$ cat config.mk
export PLATFORM = asap7
export DESIGN_NAME = mul_arbiter
export DESIGN_NICKNAME = d
export VERILOG_FILES = /design/src/rtl/mul_arbiter.sv
export SDC_FILE = /design/constraint.sdc
export NUM_CORES = 1
export LEC_CHECK = 0
export BUFFER_PORTS_ARGS = -buffer_cell BUFx2_ASAP7_75t_R
export CORE_MARGIN = 2.5
export CORE_UTILIZATION = 57
export CORNER = WC
export DETAILED_ROUTE_END_ITERATION = 10
export PLACE_DENSITY = 0.95
export SLEW_MARGIN = 20
export SYNTH_ARGS = -nofsm -noshare
export SYNTH_HDL_FRONTEND = slang
export SYNTH_SLANG_ARGS = --single-unit
export TNS_END_PERCENT = 30
$ cat constraint.sdc
# times in ps, capacitances in fF
create_clock -name clk -period 1430 [get_ports clk]
set_input_delay 286 -clock clk [delete_from_list [all_inputs] [get_ports clk]]
set_output_delay 286 -clock clk [all_outputs]
set_load 1 [all_outputs]
$ cat src/rtl/mul_arbiter.sv
// mul_arbiter: round-robin front end that shares one multi-cycle signed
// multiplier among NREQ requesters. One operation is in flight at a time.
// Each operation is accepted, issued, awaited (with a timeout) and then
// returned through a valid/ready response handshake.
module mul_arbiter #(
    parameter int WIDTH   = 8,
    parameter int NREQ    = 4,
    parameter int TIMEOUT = 2 * WIDTH + 4
) (
    input  logic                    clk,
    input  logic                    rst,
    input  logic [NREQ-1:0]         req_valid,
    output logic [NREQ-1:0]         req_ready,
    input  logic [NREQ*WIDTH-1:0]   req_x,
    input  logic [NREQ*WIDTH-1:0]   req_y,
    output logic [NREQ-1:0]         resp_valid,
    input  logic [NREQ-1:0]         resp_ready,
    output logic [2*WIDTH-1:0]      resp_z,
    output logic                    resp_err,
    output logic                    mul_start,
    output logic [WIDTH-1:0]        mul_x,
    output logic [WIDTH-1:0]        mul_y,
    input  logic [2*WIDTH-1:0]      mul_z,
    input  logic                    mul_valid,
    output logic                    busy
);

    localparam int IW = (NREQ > 1) ? $clog2(NREQ) : 1;
    localparam int TW = (TIMEOUT > 1) ? $clog2(TIMEOUT) : 1;
    localparam logic [NREQ-1:0] ONE = NREQ'(1);

    typedef enum logic [1:0] {IDLE, ISSUE, BUSY, RESP} state_t;

    state_t          state;
    logic [IW-1:0]   g;
    logic [IW-1:0]   ptr;
    logic [WIDTH-1:0] op_x;
    logic [WIDTH-1:0] op_y;
    logic [TW-1:0]   tcnt;

    logic [WIDTH-1:0] x_slice [NREQ];
    logic [WIDTH-1:0] y_slice [NREQ];
    logic [IW:0]      pick;
    logic             pick_found;
    logic [IW-1:0]    pick_idx;

    // Scan the request vector starting at the round-robin pointer, wrapping
    // around; the first pending requester found wins.
    function automatic logic [IW:0] find_next(input logic [NREQ-1:0] v,
                                              input logic [IW-1:0]   start);
        logic [IW:0] r;
        int          idx;
        r = '0;
        for (int k = 0; k < NREQ; k++) begin
            idx = int'(start) + k;
            if (idx >= NREQ) idx = idx - NREQ;
            if (!r[IW] && v[IW'(idx)]) r = {1'b1, IW'(idx)};
        end
        return r;
    endfunction

    genvar i;
    for (i = 0; i < NREQ; i++) begin : g_unpack
        assign x_slice[i] = req_x[i*WIDTH +: WIDTH];
        assign y_slice[i] = req_y[i*WIDTH +: WIDTH];
    end

    assign pick       = find_next(req_valid, ptr);
    assign pick_found = pick[IW];
    assign pick_idx   = pick[IW-1:0];

    // Accept strobe is combinational so the grant lands in the same cycle
    // the request is seen; it is forced low while reset is held.
    assign req_ready = (state == IDLE && !rst && pick_found) ? (ONE << pick_idx) : '0;

    // Operands stay parked on the multiplier inputs between accepts.
    assign mul_x = op_x;
    assign mul_y = op_y;

    // Sequencer: accept -> issue start -> wait for product or timeout -> respond.
    always_ff @(posedge clk or posedge rst) begin
        if (rst) begin
            state      <= IDLE;
            g          <= '0;
            ptr        <= '0;
            op_x       <= '0;
            op_y       <= '0;
            resp_z     <= '0;
            resp_err   <= 1'b0;
            tcnt       <= '0;
            mul_start  <= 1'b0;
            busy       <= 1'b0;
            resp_valid <= '0;
        end else begin
            case (state)
                IDLE: begin
                    if (pick_found) begin
                        g         <= pick_idx;
                        op_x      <= x_slice[pick_idx];
                        op_y      <= y_slice[pick_idx];
                        mul_start <= 1'b1;
                        busy      <= 1'b1;
                        state     <= ISSUE;
                    end
                end
                ISSUE: begin
                    mul_start <= 1'b0;
                    tcnt      <= '0;
                    state     <= BUSY;
                end
                BUSY: begin
                    if (mul_valid) begin
                        resp_z     <= mul_z;
                        resp_err   <= 1'b0;
                        resp_valid <= ONE << g;
                        state      <= RESP;
                    end else if (tcnt == TW'(TIMEOUT - 1)) begin
                        resp_z     <= '0;
                        resp_err   <= 1'b1;
                        resp_valid <= ONE << g;
                        state      <= RESP;
                    end else begin
                        tcnt <= tcnt + 1'b1;
                    end
                end
                RESP: begin
                    if (resp_ready[g]) begin
                        resp_valid <= '0;
                        busy       <= 1'b0;
                        ptr        <= (g == IW'(NREQ - 1)) ? '0 : g + 1'b1;
                        state      <= IDLE;
                    end
                end
                default: begin
                    state <= IDLE;
                end
            endcase
        end
    end

endmodule

==> impl_metrics.ini, run 1 <==
[status]
status = complete, no violations

[critical_path]
worstRegToRegCells = 6
critPathSlowestCell = AND3x2
r2r_end = mul_y[2]
critPathMaxFanout = 24
worstPathRequired_ps = 1144
critPathMostFrequentCell = BUFx2
max_stage_delay_ps = 103
r2r-start = ptr[1]
path_delay_family = simple AND/OR/NAND/NOR gates
start_kind = primary input
arrival_ps = 717
rrSetupSlack_ps = 847
cp-end-kind = output pin
crit_chain = BUFx2, OR4x1, AND3x2, OA211x2, AND3x1, BUFx2
crit_buf_inv = 2
path_class = in -> out

[clock_tree]
clk-insertion-delay-late_ps = 87
cts.sinks = 50
tritoncts = done
clock-root-buffer = BUFx2
numCtsBuffers = 5
postCtsSetupBuffers = 0
htreeDepth = 2
cts_hold_buf = 0
clock_path_buffers = 2
ctsResizeCount = 0
clk_pin_slew_ps = 65

[pwr]
swShare = 0.409
power.combinational.fraction = 0.560
p_leak_nw = 604
vdd_drop_max_mv = 1.22
internal_power_w = 0.000105
power.share.clock = 0.088
power_frac_seq = 0.352
p_per_area_mw_per_mm2 = 2710
switchingPower_w = 0.0000734

[timing]
grt_setup_unrepaired = no
timing.fmax_mhz = 997
clock_skew_ps = 10.9
tightest_slew_ps = 212
finalSetupTns_ps = 0
fin_crit_ps = 1003
setup_violations = 0
hold_viol = 0
finalCritPeriodShare = 0.701
max-slew-margin-rel = 0.338
drv_slew = 0

[detailed_routing]
viasPerCell = 7.34
drt_iter0_drc = 196
post_drt_wl_per_cell_um = 2.32
wl_um = 1430
drc = 0
first_pass_iters = 4
vias = 4543
ant_nets = 0

[placed_design]
dp_hpwl_um = 1170
place.gp.congestion = 0.595
placed_area_um2 = 65.2
port_buffers = 133

[layout]
nFillCells = 444
syn_to_final_growth_pct = 21.6
layout-drive-gt1-share = 0.432
finalNetCount = 640
diodes = 0
postLayoutCellArea_um2 = 66.1

[global_route]
grt_pass1_wl_um = 2140
track_usage = 0.0753
grt.overflow.total = 0
grt_pass1_vias = 4210
grt_max_degree = 35

[synthesis]
ys_seq_area_frac = 0.349
ys_ff_latch = 50
synthFlopType = DFFASRHQNx1
netlist_area_um2 = 54.4
yosys_warnings = 1
synth_cell_types = 31
syn_inst = 392
async_flop_share = 1.00
avgSynthCellArea_um2 = 0.139

[floorplan]
die_h_um = 14.8
die_area_um2 = 218
dieWidth_um = 14.8
core_um2 = 91.9
pin_count = 134
start_util = 0.592
num_rows = 35

[worst_hold_path]
hold_depth = 1
min_path_type = reg -> reg
hp-start = resp_err
whs_endpoint = resp_err

[job]
drv_cap = 0
-- metal layers --
| metal | up-vias | wire length, um | global-route usage |
|---|---|---|---|
| M4 | 97 | 199 | 0.0359 |
| M1 | 1690 | - | - |
| M5 | 2 | 144 | 0.0423 |
| M2 | 2374 | 428 | 0.144 |
| M7 | - | 0 | 0 |
| M6 | 0 | 1 | 0 |
| M3 | 380 | 661 | 0.148 |
-- placed cells by master (no fill, tap or decap), types with 18 or more instances in the layout --
| cell | n |
|---|---|
| TIEHIx1 | 50 |
| NOR2x1 | 20 |
| OA31x2 | 33 |
| INVx1 | 52 |
| AND2x2 | 18 |
| AND4x1 | 34 |
| OA211x2 | 21 |
| DFFASRHQNx1 | 50 |
| BUFx2 | 143 |
| AND3x1 | 22 |
| AO22x1 | 33 |
-- state kept, by name (all words and copies together) (netlist names) --
name        count
ptr             2
mul_start       1
resp_z         16
tcnt            5
resp_valid      4
mul_x           8
resp_err        1
state           2
busy            1
mul_y           8
g               2
-- stage by stage --
step                      hold WS, ps  utilization  cells  total power [W]  setup slack (ps)
after global placement           86.1        0.710    610         0.000161               436
after detailed placement         88.6        0.710    610         0.000163               429
final                            84.6        0.720    619         0.000179               427
after global routing             88.2        0.720    619         0.000187               412
after CTS                        86.0        0.717    617         0.000179               428
after floorplan                  81.5            -    441         0.000144               491
-- area by class of cell --
type,count,area (um^2),share of cell area
clock buffer,6,0.569,0.00860
clock inverter,1,0.117,0.00176
inverter,56,2.51,0.0379
multi-input combinational,246,29.5,0.445
sequential,50,19.0,0.287
tap,70,2.04,0.0309
tie,50,2.19,0.0331
timing repair buffer,140,10.3,0.156
-- worst max path at each step --
stage	slack [ps]	depth (start not counted)	start	endpoint
floorplan	491	2	rst	req_ready[0]
global placement	436	6	req_valid[3]	req_ready[3]
detailed placement	429	6	req_valid[3]	req_ready[3]
CTS	428	6	req_valid[3]	req_ready[3]
global route	412	6	req_valid[3]	req_ready[3]
finish	427	6	req_valid[3]	req_ready[3]
-- cell families (layout without fill, tap and decap cells) --
| logic type | count (synthesis) | in the layout | synth area share |
|---|---|---|---|
| AO/OA/AOI/OAI | 117 | 117 | 0.317 |
| other | 1 | 50 | 0.000804 |
| XOR/XNOR | 1 | 1 | 0.00295 |
| buffers and inverters | 95 | 203 | 0.109 |
| AND/OR/NAND/NOR | 128 | 128 | 0.222 |
| flip-flops | 50 | 50 | 0.349 |
-- power by group through the flow --
stage / logic (W) / clock network (W) / registers (W)
floorplan: 0.0000836 / 0 / 0.0000609
global placement: 0.0000958 / 0 / 0.0000651
detailed placement: 0.0000980 / 0 / 0.0000653
CTS: 0.0000984 / 0.0000158 / 0.0000644
global route: 0.000106 / 0.0000167 / 0.0000641
finish: 0.000101 / 0.0000158 / 0.0000631
-- cell usage after synthesis, types with 2 or more instances --
| cell type | number | area [um^2] |
|---|---|---|
| AO21x2 | 2 | 0.204 |
| AND2x2 | 18 | 1.57 |
| OR4x2 | 4 | 0.467 |
| NAND2x1 | 10 | 0.875 |
| OA31x2 | 33 | 7.22 |
| OA21x2 | 3 | 0.306 |
| OR4x1 | 14 | 1.43 |
| AND3x2 | 2 | 0.204 |
| AO32x1 | 4 | 0.467 |
| BUFx6f | 5 | 0.729 |
| BUFx3 | 3 | 0.262 |
| INVx2 | 3 | 0.175 |
| OR2x2 | 2 | 0.175 |
| AOI21x1 | 5 | 0.583 |
| AO21x1 | 11 | 0.962 |
| BUFx2 | 30 | 2.19 |
| AND3x1 | 22 | 1.92 |
| AO22x1 | 33 | 4.33 |
| OA211x2 | 21 | 2.45 |
| NOR2x1 | 20 | 1.75 |
| DFFASRHQNx1 | 50 | 19.0 |
| OAI21x1 | 3 | 0.350 |
| AND4x1 | 34 | 3.47 |
| INVx1 | 53 | 2.32 |
-- worst reg2reg max path, delay by kind of cell, from the launching register on --
| family | cells | stage delay [ps] |
|---|---|---|
| buf+inv | 2 | 139 |
| flops | 1 | 101 |
| compound gates | 1 | 127 |
| simple gates | 3 | 188 |
Power figures use the tool's default switching activity.
==> run 2: changes to the inputs <==
CORE_UTILIZATION = 53   (was 57)
PLACE_DENSITY = 0.93   (was 0.95)
clock period = 990 ps   (was 1430 ps; I/O delays follow)
==> impl_metrics.ini, run 2 (same netlist as run 1, synthesis figures left out) <==
[layout]
top_register = resp_z
layout-drive-gt1-share = 0.433
largest_reg_flops = 16
syn_to_final_growth_pct = 21.8
finalNetCount = 640
nFillCells = 489
layout_commonest_cell = BUFx2
diodes = 0
final_cell_mix = 143 x BUFx2, 52 x INVx1, 50 x DFFASRHQNx1, 50 x TIEHIx1, 34 x AND4x1

[global_route]
grt_max_degree = 35
track_usage = 0.0728
grt.overflow.total = 0
grt_pass1_vias = 4228
grt_pass1_wl_um = 2170

[timing]
hold_viol = 0
drv_slew = 0
tightest_slew_ps = 222
setup_slack_ps = 129
max-slew-margin-rel = 0.308
clock_skew_ps = 12.7
grt_setup_unrepaired = no
hold_ws_ps = 83.0
setup_violations = 0
fin_crit_ps = 861
timing.fmax_mhz = 1160
finalCritPeriodShare = 0.870
finalSetupTns_ps = 0

[clock_tree]
cts_hold_buf = 0
htreeDepth = 2
clk-insertion-delay-late_ps = 92
clock-root-buffer = BUFx2
postCtsSetupBuffers = 0
cts.sinks = 50
numCtsBuffers = 5
ctsResizeCount = 0
tritoncts = done
clk_pin_slew_ps = 82
clock_path_buffers = 2

[job]
drv_cap = 0

[floorplan]
dieWidth_um = 15.1
num_rows = 36
die_h_um = 15.1
core_um2 = 97.6
pin_count = 134
start_util = 0.557
die_area_um2 = 229

[critical_path]
critPathMostFrequentCell = BUFx2
start_kind = register
critPathMaxFanout = 21
arrival_ps = 663
max_stage_delay_ps = 136
worstPathRequired_ps = 792
path_class = reg -> out
crit_chain = BUFx2, INVx1, AO21x2, AO221x1, AND4x1, BUFx2
cp-end-kind = output pin
critPathSlowestCell = AO221x1

[detailed_routing]
drt_iter0_drc = 170
drt-m2-wl_um = 441
first_pass_iters = 2
wl_m3_um = 603
m4_length_um = 207
post_drt_wl_per_cell_um = 2.31
drc = 0
ant_nets = 0
vias = 4520
wl_um = 1430
viasPerCell = 7.27

[placed_design]
pre_cts_slack_ps = 171
dp_hpwl_um = 1170
place.gp.congestion = 0.575
port_buffers = 133

[pwr]
finalPower_w = 0.000259
p_leak_nw = 605
vdd_drop_max_mv = 1.50
p_per_area_mw_per_mm2 = 3910

[status]
status = complete, no violations

[worst_hold_path]
min_path_type = reg -> reg
## run 2: changes by cell type in the layout (fill, tap and decap cells not counted)
| cell | delta |
|---|---|
| BUFx10 | -1 |
| BUFx4f | -1 |
| BUFx6f | +1 |
| INVx5 | +2 |
| INVx6 | -1 |
| INVx8 | +1 |
## run 2: routing by layer
metal / global-route usage / up-vias / part of all wire
M1: - / 1691 / -
M2: 0.144 / 2350 / 0.31
M3: 0.125 / 367 / 0.42
M4: 0.0364 / 108 / 0.14
M5: 0.0556 / 4 / 0.13
M6: 0 / 0 / 0
M7: 0 / - / 0
## run 2: worst max-delay path: cells and delay by family (launching register included)
kind	cells	cell delay (ps)
AO/OA/AOI/OAI	2	212
buffers and inverters	3	165
flip-flops	1	124
AND/OR/NAND/NOR	1	65
## run 2: final cells by class
| cell class | instances | area, um^2 | share of cell area |
|---|---|---|---|
| repair buffers | 140 | 10.3 | 0.156 |
| multi-input cells | 246 | 29.5 | 0.445 |
| inverters | 56 | 2.51 | 0.0379 |
| well taps | 72 | 2.10 | 0.0317 |
| tie cells | 50 | 2.19 | 0.0330 |
| flip-flops and latches | 50 | 19.0 | 0.286 |
| clock buffers | 5 | 0.365 | 0.00550 |
| clock inverters | 3 | 0.350 | 0.00528 |
## run 2: metrics by stage
| step | instances | instance area, um^2 | util |
|---|---|---|---|
| global placement | 612 | 65.3 | 0.668 |
| detailed placement | 612 | 65.3 | 0.668 |
| floorplan | 441 | 56.5 | - |
| CTS | 620 | 66.0 | 0.676 |
| global route | 622 | 66.2 | 0.678 |
| finish | 622 | 66.2 | 0.678 |
## run 2: power by group
group          leakage [nW]  internal [W]  switching [W]
Combinational           480     0.0000682      0.0000752
Sequential              114     0.0000763      0.0000154
Clock                  11.1    0.00000631      0.0000173
## run 2: worst paths after layout
| check | startpoint | end | slack (ps) | cells past startpoint |
|---|---|---|---|---|
| min in group asynchronous | rst | mul_x[6] | 119 | 2 |
| worst max register to register | ptr[1] | mul_x[4] | 393 | 6 |
| max in group asynchronous | rst | g[1] | 673 | 3 |
| worst min register to register | resp_err | resp_err | 83 | 1 |
| worst min-delay path | resp_err | resp_err | 83 | 1 |
| worst max-delay path | ptr[1] | req_ready[0] | 129 | 6 |
==> run 3: changes to the inputs <==
ABC_AREA = 1   (was default)
==> impl_metrics.ini, run 3 <==
[layout]
finalNetCount = 683
final_cell_mix = 145 x BUFx2, 74 x INVx1, 61 x NAND2x1
layout_commonest_cell = BUFx2
syn_to_final_growth_pct = 24.9
layout-drive-gt1-share = 0.314
top_register = resp_z
largest_reg_flops = 16
nFillCells = 498
diodes = 0
final_core_util = 0.689

[synthesis]
netlist_area_um2 = 53.6
avgSynthCellArea_um2 = 0.130
yosys-top-cells-count = 75 x INVx1, 61 x NAND2x1, 50 x DFFASRHQNx1, 43 x OAI21x1, 41 x NOR2x1
ys_ff_latch = 50
ys_seq_area_frac = 0.354
synth_top_area_share = 0.354
syn_inst = 412
synthFlopType = DFFASRHQNx1
yosysMostFrequentCell = INVx1
yosys-top-cells-area = DFFASRHQNx1 35%, NAND2x1 10%, OAI21x1 9.4%
synth_cell_types = 29
yosys_warnings = 1
synth_area_leader_cell = DFFASRHQNx1
async_flop_share = 1.00

[clock_tree]
clk-insertion-delay-late_ps = 89
numCtsBuffers = 5
clock_path_buffers = 2
tritoncts = done
cts_hold_buf = 0
cts.sinks = 50
postCtsSetupBuffers = 0
clock-root-buffer = BUFx2
clk_pin_slew_ps = 78
ctsResizeCount = 0
htreeDepth = 2

[placed_design]
port_buffers = 133
dp_hpwl_um = 1120
place.gp.congestion = 0.548
pre_cts_slack_ps = 232

[floorplan]
die_h_um = 15.1
num_rows = 36
dieWidth_um = 15.1
start_util = 0.552
pin_count = 134
core_um2 = 97.1
die_area_um2 = 227

[timing]
finalCritPeriodShare = 0.869
hold_viol = 0
setup_violations = 0
drv_slew = 0
tightest_slew_ps = 235
fin_crit_ps = 860
setup_slack_ps = 130
max-slew-margin-rel = 0.265
finalSetupTns_ps = 0
timing.fmax_mhz = 1160
clock_skew_ps = 10.6
grt_setup_unrepaired = no
hold_ws_ps = 86.0

[status]
status = complete, no violations

[global_route]
grt.overflow.total = 0
grt_pass1_wl_um = 2020
grt_pass1_vias = 3923
grt_max_degree = 35
track_usage = 0.0686

[pwr]
vdd_drop_max_mv = 2.32
p_leak_nw = 580
p_per_area_mw_per_mm2 = 5900
finalPower_w = 0.000395

[worst_hold_path]
min_path_type = reg -> reg

[detailed_routing]
first_pass_iters = 3
wl_um = 1300
vias = 4084
drt_iter0_drc = 87
ant_nets = 0
viasPerCell = 6.14
post_drt_wl_per_cell_um = 1.95
drc = 0

[critical_path]
path_class = reg -> out
start_kind = register
crit_chain = BUFx6f, BUFx3, NAND2x1, INVx1, OAI21x1, NAND2x2, INVx2, NAND2x1, NOR2x1, AOI21x1, AND3x1, BUFx2
critPathSlowestCell = DFFASRHQNx1
critPathMostFrequentCell = NAND2x1
path_delay_family = simple AND/OR/NAND/NOR gates
cp-end-kind = output pin
arrival_ps = 662
max_stage_delay_ps = 142
crit_buf_inv = 5
critPathMaxFanout = 7
worstPathRequired_ps = 792

[job]
drv_cap = 0
-- run 3: cell types whose count changed after synthesis, sizes merged, moves of 22 or more --
cell   delta
NOR2     +22
OA31     -33
AND4     -34
NAND2    +53
OAI21    +40
INV      +23
-- run 3: worst register-to-register path, stage by stage, from the launching register on --
cell and delay [ps]:
DFFASRHQNx1 148, BUFx6f 53, BUFx3 42, INVx2 32, NAND2x1 29, AOI21x1 46
NOR2x2 37, AND2x2 42, OAI21x1 40, BUFx2 136, AND2x2 74, NOR3x1 24
OAI21x1 26
-- run 3: worst paths after layout --
kind                                 to  slack, ps     start  depth (start not counted)
hold reg to reg                resp_err         86  resp_err                          1
min in group asynchronous      mul_x[2]        120       rst                          2
setup reg to reg               mul_y[5]        234    ptr[0]                         12
setup / recovery           req_ready[1]        130    ptr[0]                         12
hold / removal                 resp_err         86  resp_err                          1
max in group asynchronous       tcnt[0]        674       rst                          3
-- run 3: kinds of logic after synthesis --
group           count (synthesis)  share of synthesized area
simple gates                  174                      0.333
buf+inv                        97                      0.113
compound gates                 88                      0.193
flops                          50                      0.354
xor+xnor                        2                    0.00598
other cells                     1                   0.000816
-- run 3: layer usage --
| metal | global-route usage | vias to the layer above | wire, um |
|---|---|---|---|
| M7 | 0 | - | 0 |
| M6 | 0 | 0 | 0 |
| M5 | 0.0242 | 0 | 74 |
| M4 | 0.0608 | 56 | 249 |
| M3 | 0.128 | 306 | 563 |
| M2 | 0.126 | 2117 | 407 |
| M1 | - | 1605 | - |
-- run 3: final cells by class --
type | instances | area (um^2) | share of cell area
Tap cell | 72 | 2.10 | 0.0314
Inverter | 79 | 3.59 | 0.0536
Clock inverter | 3 | 0.744 | 0.0111
Clock buffer | 5 | 0.365 | 0.00545
Timing Repair Buffer | 142 | 10.4 | 0.156
Multi-Input combinational cell | 264 | 28.6 | 0.427
Sequential cell | 50 | 19.0 | 0.283
Tie cell | 50 | 2.19 | 0.0327
-- run 3: stage by stage --
| step | area (um^2) | cells |
|---|---|---|
| 2_1_floorplan | 55.8 | 461 |
| 3_3_place_gp | 65.6 | 655 |
| 3_5_place_dp | 65.8 | 657 |
| 4_1_cts | 66.9 | 665 |
| 5_1_grt | 66.9 | 665 |
| 6_report | 66.9 | 665 |
-- run 3: power by group --
group / internal, W / switching, W / leakage, nW
sequential: 0.0000763 / 0.0000110 / 113
combinational: 0.000108 / 0.000176 / 456
clock: 0.00000617 / 0.0000166 / 10.3
total: 0.000191 / 0.000204 / 580
